===== src/rtl/regfile_wb_arbiter_pkg.sv =====
// Shared types and defaults for the register file writeback arbiter.
package regfile_wb_arbiter_pkg;

    localparam int ADDR_W_DEF       = 5;
    localparam int DATA_W_DEF       = 32;
    localparam int STARVE_LIMIT_DEF = 4;

    typedef logic [ADDR_W_DEF-1:0] reg_idx_t;
    typedef logic [DATA_W_DEF-1:0] word_t;

    localparam reg_idx_t X0 = '0;

endpackage


===== src/rtl/regfile_wb_arbiter_scoreboard.sv =====
// Busy scoreboard for registers owed by in-flight long-latency ops,
// with a three-port hazard lookup used for the decode stall.
module reg_scoreboard
    import regfile_wb_arbiter_pkg::*;
#(
    parameter int ADDRESS_WIDTH = ADDR_W_DEF
) (
    input  logic                          clk,
    input  logic                          rst,
    input  logic                          set_en_i,
    input  logic [ADDRESS_WIDTH-1:0]      set_idx_i,
    input  logic                          clr_en_i,
    input  logic [ADDRESS_WIDTH-1:0]      clr_idx_i,
    input  logic                          mask_en_i,
    input  logic [ADDRESS_WIDTH-1:0]      mask_idx_i,
    input  logic [ADDRESS_WIDTH-1:0]      rs1_i,
    input  logic [ADDRESS_WIDTH-1:0]      rs2_i,
    input  logic [ADDRESS_WIDTH-1:0]      rd_i,
    input  logic                          rd_we_i,
    output logic                          hazard_o,
    output logic [2**ADDRESS_WIDTH-1:0]   busy_o
);

    localparam int N = 2**ADDRESS_WIDTH;

    logic [N-1:0] busy_q;
    logic [N-1:0] busy_d;
    logic [N-1:0] mask_vec;
    logic [N-1:0] busy_eff;

    // Clear is applied before set so a same-cycle issue keeps the entry busy.
    always_comb begin
        busy_d = busy_q;
        if (clr_en_i) busy_d[clr_idx_i] = 1'b0;
        if (set_en_i) busy_d[set_idx_i] = 1'b1;
        busy_d[0] = 1'b0;
    end

    always_ff @(posedge clk) begin
        if (rst) busy_q <= '0;
        else     busy_q <= busy_d;
    end

    always_comb begin
        mask_vec = '0;
        if (mask_en_i) mask_vec[mask_idx_i] = 1'b1;
        busy_eff = busy_q & ~mask_vec;
        hazard_o = ((rs1_i != '0) && busy_eff[rs1_i])
                || ((rs2_i != '0) && busy_eff[rs2_i])
                || (rd_we_i && (rd_i != '0) && busy_eff[rd_i]);
    end

    assign busy_o = busy_q;

endmodule


===== src/rtl/regfile_wb_arbiter.sv =====
// Register file write-port arbiter between pipeline writeback and an LU.
// Optional REGFILE_WB_FAST_CLEAR_EN: hide the accepted LU destination from stall_o.
module regfile_wb_arbiter
    import regfile_wb_arbiter_pkg::*;
#(
    parameter int ADDRESS_WIDTH = ADDR_W_DEF,
    parameter int DATA_WIDTH    = DATA_W_DEF,
    parameter int STARVE_LIMIT  = STARVE_LIMIT_DEF
) (
    input  logic                          clk,
    input  logic                          rst,
    input  logic                          wb_we_i,
    input  logic [ADDRESS_WIDTH-1:0]      wb_rd_i,
    input  logic [DATA_WIDTH-1:0]         wb_data_i,
    output logic                          wb_hold_o,
    input  logic                          lu_issue_i,
    input  logic [ADDRESS_WIDTH-1:0]      lu_issue_rd_i,
    input  logic                          lu_valid_i,
    input  logic [ADDRESS_WIDTH-1:0]      lu_rd_i,
    input  logic [DATA_WIDTH-1:0]         lu_data_i,
    output logic                          lu_ready_o,
    input  logic [ADDRESS_WIDTH-1:0]      rs1_i,
    input  logic [ADDRESS_WIDTH-1:0]      rs2_i,
    input  logic [ADDRESS_WIDTH-1:0]      rd_i,
    input  logic                          rd_we_i,
    output logic                          stall_o,
    output logic                          we3_o,
    output logic [ADDRESS_WIDTH-1:0]      ad3_o,
    output logic [DATA_WIDTH-1:0]         wd3_o,
    output logic [2**ADDRESS_WIDTH-1:0]   busy_o
);

    logic [3:0] wait_cnt_q;
    logic [3:0] wait_cnt_d;
    logic       wb_active;
    logic       forced;
    logic       lu_accept;
    logic       mask_en;

    // Writeback normally owns the port; a starved LU result takes it by force.
    always_comb begin
        wb_active  = wb_we_i && (wb_rd_i != '0);
        forced     = lu_valid_i && wb_active && (wait_cnt_q == 4'(STARVE_LIMIT));
        lu_ready_o = !wb_active || forced;
        wb_hold_o  = forced;
        lu_accept  = lu_valid_i && lu_ready_o;
        we3_o      = 1'b0;
        ad3_o      = '0;
        wd3_o      = '0;
        if (lu_accept) begin
            we3_o = (lu_rd_i != '0);
            ad3_o = lu_rd_i;
            wd3_o = lu_data_i;
        end else if (wb_active) begin
            we3_o = 1'b1;
            ad3_o = wb_rd_i;
            wd3_o = wb_data_i;
        end
    end

    always_comb begin
        wait_cnt_d = wait_cnt_q;
        if (!lu_valid_i || lu_accept)
            wait_cnt_d = '0;
        else if (wait_cnt_q < 4'(STARVE_LIMIT))
            wait_cnt_d = wait_cnt_q + 4'd1;
    end

    always_ff @(posedge clk) begin
        if (rst) wait_cnt_q <= '0;
        else     wait_cnt_q <= wait_cnt_d;
    end

`ifdef REGFILE_WB_FAST_CLEAR_EN
    assign mask_en = lu_accept;
`else
    assign mask_en = 1'b0;
`endif

    reg_scoreboard #(
        .ADDRESS_WIDTH(ADDRESS_WIDTH)
    ) u_scoreboard (
        .clk        (clk),
        .rst        (rst),
        .set_en_i   (lu_issue_i && (lu_issue_rd_i != '0)),
        .set_idx_i  (lu_issue_rd_i),
        .clr_en_i   (lu_accept),
        .clr_idx_i  (lu_rd_i),
        .mask_en_i  (mask_en),
        .mask_idx_i (lu_rd_i),
        .rs1_i      (rs1_i),
        .rs2_i      (rs2_i),
        .rd_i       (rd_i),
        .rd_we_i    (rd_we_i),
        .hazard_o   (stall_o),
        .busy_o     (busy_o)
    );

endmodule


===== config.mk =====
export PLATFORM = asap7
export DESIGN_NAME = regfile_wb_arbiter
export DESIGN_NICKNAME = d
export VERILOG_FILES = /design/src/rtl/regfile_wb_arbiter_pkg.sv /design/src/rtl/regfile_wb_arbiter_scoreboard.sv /design/src/rtl/regfile_wb_arbiter.sv
export SDC_FILE = /design/constraint.sdc
export NUM_CORES = 1
export LEC_CHECK = 0
export BUFFER_PORTS_ARGS = -buffer_cell BUFx2_ASAP7_75t_R
export CAP_MARGIN = 0
export CORE_ASPECT_RATIO = 1.4
export CORE_MARGIN = 1
export CORE_UTILIZATION = 40
export CORNER = TC
export DETAILED_ROUTE_END_ITERATION = 8
export PLACE_DENSITY = 0.78
export SYNTH_ARGS = -nofsm -noshare
export SYNTH_HDL_FRONTEND = slang
export SYNTH_SLANG_ARGS = --single-unit

===== constraint.sdc =====
# times in ps, capacitances in fF
create_clock -name clk -period 300 [get_ports clk]
set_input_delay 45 -clock clk [delete_from_list [all_inputs] [get_ports clk]]
set_output_delay 45 -clock clk [all_outputs]
set_load 0.5 [all_outputs]

After elaboration in Yosys (flattened, before gate mapping). Index checks and enable logic that the tools add are counted.

Register bits after elaboration: 36. Output and inout port bits: 73.

Equality and inequality tests: 1. Bitwise gates (word level): 3. Reductions and logical operators: 24. Add/sub/neg operators: 1. Magnitude comparators: 8. Mux-type cells: 18.

Operators with widths (number): $mux W32 (4); $and A32 B32 Y32 (1); $not A32 Y32 (1); $or A32 B32 Y32 (1); $lt A5 B6 Y1 const B (5); $reduce_bool A5 Y1 (6); $bmux W1 S5 (3); $logic_and A1 B1 Y1 (11); $demux W1 S5 (2); $ge A5 B1 Y1 const B (2); $mux W5 (2); $mux W1 (7); $add A4 B1 Y4 const B (1); $eq A4 B3 Y1 const B (1); $logic_or A1 B1 Y1 (4); $lt A4 B3 Y1 const B (1); $logic_not A1 Y1 (2); $reduce_or A2 Y1 (1).

Depth between registers and ports, before layout. Gate-level depths: netlist of the first run.

Depth after elaboration: 9. Mapped depth: 8. Gate-level depth less buffers: 6.

By module. A second synthesis of the first run with hierarchy kept.

Cell total of the unflattened synthesis: 558. Area, all modules: 59.997 sq um.

By module, submodules not included: reg_scoreboard (cells each 438, instances 1, area an instance 47.487 sq um); regfile_wb_arbiter (cells each 120, instances 1, area an instance 12.510 sq um).

Worst setup path after synthesis of the first run. Ideal clock, no wire load.

Kind: input -> output. Start: input port rs2_i[1]. End: output port stall_o. Arrival time: 237.8 ps. Data required time: 255.0 ps. Slack: 17.2 ps. Cell stages on the path: 7. Cell sequence: BUFx4f -> INVx1 -> OA211x2 -> OR3x1 -> OA211x2 -> OA21x2 -> OR4x1.

Longest elaborated chain between the ends: 5.

RTL lines: start, declared (line regfile_wb_arbiter.sv:23) `input logic [ADDRESS_WIDTH-1:0] rs2_i,`; $bmux W1 S5 (line regfile_wb_arbiter_scoreboard.sv:49) `|| ((rs2_i != '0) && busy_eff[rs2_i])`; $mux W1 (not written as such) (line regfile_wb_arbiter_scoreboard.sv:49); $logic_and A1 B1 Y1 (*) (line regfile_wb_arbiter_scoreboard.sv:49); $logic_or A1 B1 Y1 (*) (line regfile_wb_arbiter_scoreboard.sv:49); $logic_or A1 B1 Y1 (*) (line regfile_wb_arbiter_scoreboard.sv:50) `|| (rd_we_i && (rd_i != '0) && busy_eff[rd_i]);`; end, declared (line regfile_wb_arbiter.sv:26) `output logic stall_o,`.

Every way passes the cells marked *; elsewhere a longest branch is shown, timed or not. The select of a mux whose other input is x is not followed.

Worst setup path in the final report of the first run.
Start: register u_scoreboard.busy_q[5], in the netlist u_scoreboard.busy_o[5]. End: output port stall_o.

Longest elaborated chain between the ends: 5.

RTL lines: start, declared (line regfile_wb_arbiter_scoreboard.sv:26) `logic [N-1:0] busy_q;`; start signal, assigned (line regfile_wb_arbiter_scoreboard.sv:41) `else busy_q <= busy_d;`; $bmux W1 S5, on equally long branches (line regfile_wb_arbiter_scoreboard.sv:48, regfile_wb_arbiter_scoreboard.sv:49); $mux W1, on equally long branches (line regfile_wb_arbiter_scoreboard.sv:48, regfile_wb_arbiter_scoreboard.sv:49); $logic_and A1 B1 Y1, on equally long branches (line regfile_wb_arbiter_scoreboard.sv:48, regfile_wb_arbiter_scoreboard.sv:49); $logic_or A1 B1 Y1 (line regfile_wb_arbiter_scoreboard.sv:49); $logic_or A1 B1 Y1 (*) (line regfile_wb_arbiter_scoreboard.sv:50).

Marks and branches as above.

==> results of run 1 <==
-- cells by family after synthesis --
logic type / Yosys count / synth area share, %
xor+xnor: 1 / 0.322
other cells: 1 / 0.0880
buf+inv: 100 / 12.1
compound gates: 164 / 34.8
flops: 35 / 20.5
simple gates: 178 / 32.2
-- worst max-delay path: cells and delay by family (launching register included) --
kind                   cells  cell delay (ps)
AOI/OAI and AO/OA          3               96
buffers and inverters      2               45
DFF                        1               71
and+or+nand+nor            3               62
-- worst min-delay path by stage --
stage | from | endpoint | slack, ps | cells after the start
2_1_floorplan | lu_valid_i | wait_cnt_q[0] | 52 | 1
6_report | lu_issue_rd_i[1] | u_scoreboard.busy_o[28] | 19 | 3
5_1_grt | lu_issue_rd_i[1] | u_scoreboard.busy_o[28] | 18 | 3
3_5_place_dp | u_scoreboard.busy_o[4] | u_scoreboard.busy_o[4] | 66 | 2
4_1_cts | lu_issue_rd_i[1] | u_scoreboard.busy_o[28] | 18 | 3
3_3_place_gp | u_scoreboard.busy_o[4] | u_scoreboard.busy_o[4] | 65 | 2
-- synth_stat cells --
cell,instances
AO21x1,75
XNOR2x2,1
OR3x1,13
OA33x2,4
OR2x2,4
INVx1,63
AND3x1,54
BUFx6f,5
NAND2x2,1
BUFx4f,2
NOR2x1,6
BUFx2,21
NAND2x1,69
AO221x1,1
AND5x1,2
AOI221x1,2
BUFx3,9
OA31x2,1
OA211x2,43
AO32x1,1
OR5x1,2
AND4x1,8
TIELOx1,1
DFFHQNx1,35
AND2x2,10
AOI21x1,32
OR4x1,9
OA21x2,5
-- registers in the layout, summed over array words and instances (netlist names) --
| name | flops |
|---|---|
| wait_cnt_q | 4 |
| u_scoreboard.busy_o | 31 |
-- metal layers --
metal  global-route usage [%]  vias to the layer above
M1                          -                     2087
M4                       4.02                      138
M2                       19.9                     2726
M6                          0                        0
M5                       5.29                        0
M3                       25.2                      455
M7                          0                        -
-- where the power goes --
part           internal [mW]  total, mW  switching (mW)
Clock                 0.0514     0.0998          0.0484
Sequential             0.140      0.142         0.00191
Combinational         0.0857      0.155          0.0691
-- metrics by stage --
| stage | hold WS (ps) | worst slack [ps] | std cells | setup TNS, ps |
|---|---|---|---|---|
| 5_1_grt | 17.6 | -81.4 | 782 | -2011 |
| 3_3_place_gp | 65.4 | -25.7 | 762 | -377 |
| 6_report | 18.9 | -75.2 | 782 | -1572 |
| 3_5_place_dp | 65.8 | -32.0 | 762 | -407 |
| 4_1_cts | 17.7 | -73.8 | 781 | -1502 |
| 2_1_floorplan | 51.8 | 17.2 | 479 | 0 |
-- area by class of cell --
class / instances / share of cell area [%]
Clock buffer: 7 / 1.19
Clock inverter: 1 / 0.104
Inverter: 63 / 3.98
Multi-Input combinational cell: 343 / 47.8
Sequential cell: 35 / 14.6
Tap cell: 96 / 4.00
Tie cell: 1 / 0.0625
Timing Repair Buffer: 236 / 28.2
-- repair_timing --
item                       in CTS  in global routing
resized for setup              53                  2
setup endpoints to repair      39                 39
setup buffers                   8                  2
gates cloned                    3                  0
pin swaps                      38                  9
==> summary by stage, run 1 <==
Final layout
The number of antenna diodes in the final layout is 0. The storage element area is 10.2 um^2. Measured on the finished design, the core utilization comes to 57.4%.

The footprint of the multi-input gates is 33.5 um^2. Leaving out fill and tap cells, the most frequent cells in the layout are 132 x BUFx2, 89 x BUFx3, 74 x AO21x1. The fraction of final layout cells with drive strength greater than 1 is 46.2%.

The commonest non-fill, non-tap cell in the layout is BUFx2. The filler cells instantiated in the layout total 674. The finished cells cover 69.9 um^2.

The net count of the finished layout is 785. The area growth from synthesis to layout is 40.6%.

Timing
The final critical-path share of the clock period is 125%. The number of endpoints with negative hold slack in the final report is 0. The total count of max-transition violations in the final report was 0.

The clock period minus worst slack is 375 ps. The slew at the pin closest to its max-slew limit is 136 ps. The worst clock skew is 2.46 ps. The peak clock frequency supported by timing is 2.66 GHz.

Setup repair after global routing could not meet its margin everywhere. The number of failing setup endpoints in the final timing report is 39. The relative slew slack is 57.5%. Once routing completed, OpenROAD measured the worst setup slack at -75.2 ps.

Drt
In this run the remaining antenna-violating nets after routing total 0. The number of detailed-route iterations in the first pass is 3. The number of remaining DRC errors is 0. The detailed-routing wirelength on M2 is 482 um.

Detailed routing placed a total of 189 um of wire on M4. After detailed routing, the total wire length is 1640 um. Summed over all nets, wire length on M3 after detailed routing comes to 835 um. Detailed routing inserted a total of 5406 vias. The initial DRC count is 84. The highest layer touched by signal routing is M5. The routed length per placed instance is 2.10 um. Dividing the detail-routed via count by the number of cells gives 6.91.

Outcome
The run finished, with violations left. The final reports fail on negative setup slack.

Global route
For this run, the total global-route usage over all layers was measured as 11.3%. The residual overflow from global routing is 0. The number of global-route vias before repair is 5277. The wire length of the first global-routing pass is 2540 um. The maximum number of pins on one net before global-route repair is 30.

Synthesis
After synthesis, the cell types taking the most area are DFFHQNx1 21%, AO21x1 13%, NAND2x1 12%. For this run, the number of Yosys warnings is 1. The fraction of the yosys area taken by sequential cells is 20.5%. The number of nets handed over by synthesis was 579. After synthesis the cells add up to 49.7 um^2. After synthesis, the largest area contributor takes up 20.5% of total cell area.

The leading area contributor after synthesis is DFFHQNx1. The netlist uses 28 different library cells. The average footprint of a synthesized cell is 0.104 um^2. The post-synthesis instance total is 479. The number of flip-flops and latches in the synthesized netlist is 35.

Pwr
Across the VDD grid, the largest voltage drop is 2.13 mV. For this design the ratio of total power to cell area is 5670 nW/um^2. The total power is 0.397 mW. Summed over all cells, the static leakage comes to 68.3 nW.

Clock network
The number of clock buffers inserted by TritonCTS is 5. The clock latency on the worst-skew pair is 55 ps. The CTS tree is done. After clock tree synthesis, the clock-pin slew on the worst setup and hold paths is 21 ps. The CTS H-tree depth is 2. The CTS sink count is 35. The cts-stage hold buffer count is 0.

Clock tree synthesis selected as its root buffer the cell BUFx4. The clock passes through at most 2 buffers.

Worst setup path
For the worst setup path, the data required time is 255 ps. The category of the critical setup timing path is reg -> out. The worst flop-to-flop path startpoint is wait_cnt_q[2]. For this design, the slowest cell found on the critical path is DFFHQNx2. The critical path ends at stall_o.

The slack of the worst reg-to-reg path is 23 ps. The number of cells on the worst reg-to-reg path is 8. The startpoint kind of the worst setup timing path is a flop. The endpoint type of the worst setup path is an output pin. The most critical setup path has its startpoint at u_scoreboard.busy_o[5]. The maximum net fanout on the critical path is 4.

The most numerous cell type found on the critical path is BUFx3. The signal on the critical path passes through BUFx3 > NAND2x1 > OA211x2 > OA33x2 > AO21x1 > AND2x2 > OR4x1 > BUFx3. Data arrives at the worst endpoint at 330 ps. The worst register-to-register path ends at u_scoreboard.busy_o[15].

The delay of the slowest critical-path stage is 71 ps.

Placed design
The placed instances occupy a cell area of 66.9 um^2. At the end of routability-driven placement, the weighted congestion stood at 0.606. The number of input and output port buffers inserted is 171.

Detailed placement ended at an HPWL of 1370 um.

Job
Max-cap violations in this run came to 0.

Floorplan
The floorplan step set the die width to 11.4 um. The core box area is 122 um^2. After floorplanning, the core was divided into 48 placement rows. In this run the count of I/O pins placed on the die edge is 173.

The die extent in y is 15.2 um. For this configuration, the core starts out at a cell density of 40.8%. The die area is 174 um^2.

Min path
In this run the worst hold path is classified as in -> reg.
Power figures use the tool's default switching activity.
==> run 2, diff against run 1 <==
--- a/config.mk
+++ b/config.mk
@@ -13,6 +13,7 @@
 export CORNER = TC
 export DETAILED_ROUTE_END_ITERATION = 8
 export PLACE_DENSITY = 0.78
+export REMOVE_ABC_BUFFERS = 1
 export SYNTH_ARGS = -nofsm -noshare
 export SYNTH_HDL_FRONTEND = slang
 export SYNTH_SLANG_ARGS = --single-unit
==> summary by stage, run 2 (synthesized netlist as in run 1, its figures left out) <==
Pwr
The part of the power in combinational logic is 39.3% (+0.3 points). The sequential group share of total power came to 35.6% (-0.2 points). The power dissipated by switching net loads is 0.121 mW (+1.1%). The switching share of total power is 30.3% (+0.18 points).

The maximum VDD drop is 2.74 mV (+28%). The ratio of total power to cell area came to 5750 nW/um^2 (+1.4%). The clock share of power is 25.1% (about the same). The internal portion of total power is 0.278 mW (+0.18%). The leakage power summed over all cells is 66.3 nW (-3.0%).

Min path
The startpoint identified for the worst hold timing path is lu_issue_rd_i[1]. The path category of the worst min-delay check is in -> reg. The worst min-delay path endpoint is u_scoreboard.busy_o[28].

The cell depth of the worst hold path is 3 (unchanged).

Worst setup path
The startpoint kind of the worst setup timing path is a flop. The maximum net fanout on the critical path is 4 (unchanged). The data arrival time of the critical path is 323 ps (-7 ps). The number of cells on the worst reg-to-reg path was 8 (unchanged). The endpoint type of the worst setup path is an output pin. The endpoint identified for the worst register-to-register timing path is u_scoreboard.busy_o[29]. The data required time at the worst endpoint came to 255 ps (about the same). The worst register-to-register path begins at wait_cnt_q[2].

The slack of the worst reg-to-reg path is 30 ps (+7 ps). By startpoint and endpoint, the worst setup path is classified as reg -> out.

Final layout
The number of diodes is 0 (unchanged). The number of fill cells came to 636 (-5.6%). The final cell area excluding filler cells is 69.3 um^2 (-0.90%). The number of flip-flops in the largest register was 31 (unchanged). In the layout the commonest cells are 132 x BUFx2, 82 x BUFx3, 74 x AO21x1. The area growth from synthesis to layout is 39.4%.

The share of the core filled with cells is 56.9% (-0.51 points). The fraction of final layout cells with drive strength greater than 1 came to 45.4% (-0.77 points). The number of standard cells in the layout, taps in and fillers out is 776 (-0.77%). The library cell used most frequently in the layout, excluding fill and tap cells, is BUFx2. The final net count was 779 (-0.76%).

Global route
The residual overflow from global routing came to 0 (unchanged). The maximum number of pins on one net before global-route repair was 30 (unchanged). The number of global-route vias before repair is 5167 (-2.1%). The global routing usage summed across all routing layers came to 11.3% (about the same).

The wire length of the first global-routing pass is 2530 um (-0.47%).

Clock network
The clock latency on the worst-skew pair is 55 ps (about the same). The CTS sink count came to 35 (unchanged). The CTS tree is done.

The number of clock buffers inserted by TritonCTS came to 5 (unchanged). The clock tree root buffer cell is BUFx4. The clock edge transition at the registers on the reported setup and hold paths was 23 ps (about the same). The maximum number of buffers from clock root to sink is 2 (unchanged).

The CTS H-tree depth is 2 (unchanged). The cts-stage hold buffer count is 0 (unchanged).

Floorplan
The die span in x came to 11.4 um (unchanged). The number of top-level pins is 173 (unchanged). The starting utilization of the core area is 40.8% (unchanged). The die extent in y is 15.2 um (unchanged). The die area was 174 um^2 (unchanged). The row count came to 48 (unchanged). The core box area is 122 um^2 (unchanged).

Drt
The number of remaining DRC errors is 0 (unchanged). The number of vias after detailed routing was 5346 (-1.1%). The routed length per placed instance is 2.10 um (about the same).

The initial DRC count came to 92 (+9.5%). The number of detailed-route iterations in the first pass is 4 (+1). The via density per instance came to 6.89 (-0.35%).

The remaining antenna violation count after routing is 0 (unchanged). The wire length after detailed routing came to 1630 um (-0.85%).

Timing
The number of failing setup endpoints in the final timing report came to 38 (-2.6%). The clock period minus worst slack was 368 ps (-6.74 ps). The relative slew slack came to 55.5% (-2.0 points). The number of endpoints with negative hold slack in the final report was 0 (unchanged). The slew at the pin closest to its max-slew limit is 142 ps (+6.40 ps). The total count of max-transition violations in the final report is 0 (unchanged). The final critical-path share of the clock period came to 123% (-2.2 points). Setup repair after global routing could not meet its margin everywhere. The worst clock skew was 2.24 ps (-0.211 ps). The final critical-path setup slack is -68.5 ps (+6.74 ps). The peak clock frequency supported by timing is 2.71 GHz (+1.8%).

Job
The number of max-capacitance violations reported is 0 (unchanged).

Placed design
The number of input and output port buffers inserted is 171 (unchanged). The count of placed standard cells including taps is 762 (unchanged). The final HPWL from detailed placement is 1360 um (-0.64%). The final RePlAce weighted congestion is 0.623 (+2.8%).

The total placed instance area is 67.1 um^2 (+0.17%).

Outcome
The checks that failed: negative setup slack. The flow ran to the end, but the final reports show violations.
## run 2: cell types whose count changed in the layout (fill, tap and decap cells not counted)
cell / change
INVx2: +1
BUFx6f: +2
INVx3: -1
DFFHQNx2: -2
BUFx12f: -1
DFFHQNx1: +2
BUFx3: -7
## run 2: worst max-delay path, cell delays in order (launching register included)
cell,delay [ps]
DFFHQNx1,71
NAND2x1,13
OA211x2,38
OR3x1,29
AO221x1,29
OA211x2,36
OR4x1,34
BUFx3,19
## run 2: how the worst max path moves through the flow
stage                                      start                       to  cells past startpoint
after detailed placement                 rd_i[0]                  stall_o                      9
final                     u_scoreboard.busy_o[5]                  stall_o                      7
after global placement                   rd_i[0]                  stall_o                      9
after floorplan                       wb_rd_i[4]  u_scoreboard.busy_o[29]                      6
after global routing      u_scoreboard.busy_o[7]                  stall_o                      7
after CTS                 u_scoreboard.busy_o[7]                  stall_o                      7
## run 2: repair_timing
action,4_1_cts,5_1_grt
pin swaps,42,8
setup buffers,2,0
gates resized for setup,50,1
cloned,4,0
setup endpoints to repair,39,39
## run 2: layout make-up
| cell class | count | area [um^2] | share of cell area [%] |
|---|---|---|---|
| Tie cell | 1 | 0.0437 | 0.0631 |
| Sequential cell | 35 | 10.2 | 14.7 |
| Inverter | 63 | 2.77 | 4.00 |
| Clock buffer | 7 | 0.831 | 1.20 |
| Tap cell | 96 | 2.80 | 4.04 |
| Timing Repair Buffer | 230 | 19.1 | 27.6 |
| Multi-Input combinational cell | 343 | 33.5 | 48.3 |
| Clock inverter | 1 | 0.0729 | 0.105 |
## run 2: metrics by stage
stage | setup WS [ps] | setup TNS, ps | hold WS, ps | total power, mW
2_1_floorplan | 15.9 | 0 | 39.7 | 0.216
3_3_place_gp | -31.0 | -218 | 65.5 | 0.292
3_5_place_dp | -32.7 | -297 | 66.0 | 0.294
4_1_cts | -69.1 | -1491 | 17.9 | 0.398
5_1_grt | -75.8 | -1810 | 17.0 | 0.409
6_report | -68.5 | -1466 | 19.0 | 0.398
## run 2: power groups by stage
stage	combinational (mW)	clock [mW]	sequential, mW
after global routing	0.162	0.104	0.142
final	0.156	0.100	0.142
after floorplan	0.0679	0	0.148
after global placement	0.144	0	0.148
after detailed placement	0.146	0	0.148
after CTS	0.155	0.101	0.142
## run 2: layer usage
layer	vias to the layer above	routed length [um]	track usage, %
M6	0	0	0
M4	52	243	6.37
M7	-	0	0
M3	461	863	25.8
M1	2075	-	-
M2	2758	471	18.9
M5	0	49	3.11
==> run 3, diff against run 2 <==
--- a/config.mk
+++ b/config.mk
@@ -9,10 +9,11 @@
 export CAP_MARGIN = 0
 export CORE_ASPECT_RATIO = 1.4
 export CORE_MARGIN = 1
-export CORE_UTILIZATION = 40
+export CORE_UTILIZATION = 46
 export CORNER = TC
 export DETAILED_ROUTE_END_ITERATION = 8
-export PLACE_DENSITY = 0.78
+export MAX_ROUTING_LAYER = M5
+export PLACE_DENSITY = 0.87
 export REMOVE_ABC_BUFFERS = 1
 export SYNTH_ARGS = -nofsm -noshare
 export SYNTH_HDL_FRONTEND = slang
==> summary by stage, run 3 (synthesized netlist as in run 1, its figures left out) <==
Placed design
The total placed instance area came to 66.5 um^2 (-0.87%). The final RePlAce weighted congestion is 0.697 (+12%). The worst slack at placement is -27.8 ps (+4.89 ps). The final HPWL from detailed placement is 1350 um (-1.3%). The number of input and output port buffers inserted is 171 (unchanged).

Min path
The path category of the worst min-delay check is in -> reg.

Drt
The initial DRC count is 106 (+15%). The wire length after detailed routing is 1590 um (-2.1%). The routed length per placed instance is 2.07 um (-1.2%).

The remaining antenna violation count after routing is 0 (unchanged). The via density per instance is 6.88 (about the same). The M3 layer wire length in the routed design was 845 um (-2.1%).

The number of remaining DRC errors is 0 (unchanged). The highest routing layer actually used is M5. The wire length on M4 is 234 um (-3.7%).

The number of vias after detailed routing was 5294 (-0.97%). The number of detailed-route iterations in the first pass is 4 (unchanged). The detailed-routing wirelength on M2 is 464 um (-1.5%).

Pwr
The ratio of total power to cell area is 5700 nW/um^2 (-0.90%). The maximum VDD drop was 1.87 mV (-32%). The leakage power summed over all cells was 66.3 nW (about the same).

Worst setup path
The slack of the worst reg-to-reg path is 46 ps (+16 ps). The startpoint kind of the worst setup timing path is a flop. By startpoint and endpoint, the worst setup path is classified as reg -> out. The data arrival time of the critical path is 322 ps (about the same). The worst register-to-register path begins at wait_cnt_q[1]. Among all stages on the critical path, the largest delay is contributed by DFFHQNx1. The data required time at the worst endpoint is 255 ps (about the same).

The maximum net fanout on the critical path is 4 (unchanged). The number of cells on the worst reg-to-reg path is 6 (-2). The endpoint type of the worst setup path is an output pin. The capturing instance or port of the critical path is stall_o. The delay of the slowest critical-path stage was 72 ps (about the same).

The number of logic stages on the critical path including buffering is 7 (unchanged). The count of buffer and inverter cells on the critical path came to 1 (unchanged). The cell that appears most often on the critical path is OA211x2. The critical path goes through NAND2x1 > OA211x2 > OR3x1 > AO221x1 > OA211x2 > OR4x1 > BUFx3. Tracing the worst setup path back leads to its startpoint at u_scoreboard.busy_o[5]. The terminus of the critical flop-to-flop path is u_scoreboard.busy_o[29]. The kind of cell with the highest combined delay along the critical path is compound AO/OA/AOI/OAI gates.

Final layout
The final net count is 778 (-0.13%). The area growth from synthesis to layout is 39.0%. Leaving out fill and tap cells, the most frequent cells in the layout are 134 x BUFx2, 81 x BUFx3, 74 x AO21x1. The final cell area excluding filler cells is 69.1 um^2 (-0.25%). The number of fill cells is 552 (-13%). The fraction of final layout cells with drive strength greater than 1 is 45.4% (-0.080 points). The share of the core filled with cells is 65.0% (+8.1 points). The number of diodes is 0 (unchanged). The number of flip-flops in the largest register was 31 (unchanged). Leaving out fill and tap cells, the most frequent cell in the layout is BUFx2.

Clock network
The clock latency on the worst-skew pair is 55 ps (about the same). The clock edge transition at the registers on the reported setup and hold paths is 20 ps (-2 ps). The CTS tree is done. The root buffer cell chosen for the clock tree is BUFx4. The cts-stage hold buffer count is 0 (unchanged). The CTS H-tree depth is 2 (unchanged). The CTS sink count is 35 (unchanged). The number of clock buffers inserted by TritonCTS came to 5 (unchanged). The maximum number of buffers from clock root to sink was 2 (unchanged).

Timing
The relative slew slack is 50.9% (-4.7 points). Setup repair after global routing could not meet its margin everywhere. The total count of max-transition violations in the final report is 0 (unchanged). The clock period minus worst slack is 367 ps (-1.13 ps). The final critical-path share of the clock period came to 122% (-0.38 points). The number of endpoints with negative hold slack in the final report was 0 (unchanged). The peak clock frequency supported by timing is 2.72 GHz (+0.31%). The worst clock skew is 2.95 ps (+0.709 ps). The number of failing setup endpoints in the final timing report is 39 (+2.6%). The final critical-path setup slack is -67.4 ps (+1.13 ps). The final hold slack was 20.2 ps (+1.17 ps). The slew at the pin closest to its max-slew limit was 157 ps (+14.9 ps).

Outcome
The final reports fail on negative setup slack. The flow ran to the end, but the final reports show violations.

Floorplan
The row count is 45 (-6.3%). The die extent in y is 14.3 um (-5.9%). The number of top-level pins is 173 (unchanged).

The die span in x is 10.8 um (-5.6%). The die area is 154 um^2 (-11%). The starting utilization of the core area was 46.8% (+5.9 points). The core box area is 106 um^2 (-13%).

Global route
The number of global-route vias before repair came to 5159 (-0.15%). The maximum number of pins on one net before global-route repair came to 38 (+27%). The wire length of the first global-routing pass came to 2430 um (-3.8%). The residual overflow from global routing was 0 (unchanged).

The global routing usage summed across all routing layers is 16.2% (+5.0 points).

Job
The number of max-capacitance violations reported is 0 (unchanged).
-- run 3: metrics by stage --
step / power [mW] / TNS, ps / std cells
floorplan: 0.216 / 0 / 442
global placement: 0.290 / -297 / 754
detailed placement: 0.292 / -383 / 754
CTS: 0.392 / -1748 / 769
global route: 0.403 / -2155 / 769
finish: 0.394 / -1777 / 769
-- run 3: cell type report --
type | instances | area (um^2) | area share [%]
clock buffers | 8 | 0.860 | 1.24
repair buffers | 229 | 19.2 | 27.7
well taps | 90 | 2.62 | 3.80
tie cells | 1 | 0.0437 | 0.0633
multi-input cells | 343 | 33.5 | 48.4
inverters | 63 | 2.78 | 4.03
flip-flops and latches | 35 | 10.2 | 14.8
-- run 3: worst register-to-register path, stage delays in order (launching register included) --
cell and delay (ps):
DFFHQNx1 63, AND4x1 42, OA21x2 29, BUFx3 25, AND4x1 48, AOI21x1 18
OA21x2 26
-- run 3: routing by layer --
metal	GRT usage [%]	up-vias
M1	-	2073
M2	22.1	2684
M3	28.1	474
M4	6.62	63
M5	3.33	0
M6	-	0
M7	-	-
-- run 3: how the worst min path moves through the flow --
stage                           startpoint                       to  depth (start not counted)
floorplan                              rst  u_scoreboard.busy_o[10]                          1
global placement    u_scoreboard.busy_o[4]   u_scoreboard.busy_o[4]                          2
detailed placement  u_scoreboard.busy_o[6]   u_scoreboard.busy_o[6]                          2
CTS                       lu_issue_rd_i[1]  u_scoreboard.busy_o[28]                          3
global route                    lu_valid_i            wait_cnt_q[0]                          2
finish                    lu_issue_rd_i[1]  u_scoreboard.busy_o[28]                          3
-- run 3: where the power goes --
group / switching (mW) / leakage, nW / internal [mW]
Sequential: 0.00193 / 7.68 / 0.140
Combinational: 0.0695 / 57.6 / 0.0871
Clock: 0.0446 / 1.04 / 0.0505
-- run 3: repair_timing --
item | in CTS | in global routing
setup buffers | 4 | 1
gates cloned | 4 | 0
gates resized for setup | 55 | 2
pin swaps | 51 | 4
setup endpoints to repair | 39 | 39
hold endpoints to repair | 0 | 0
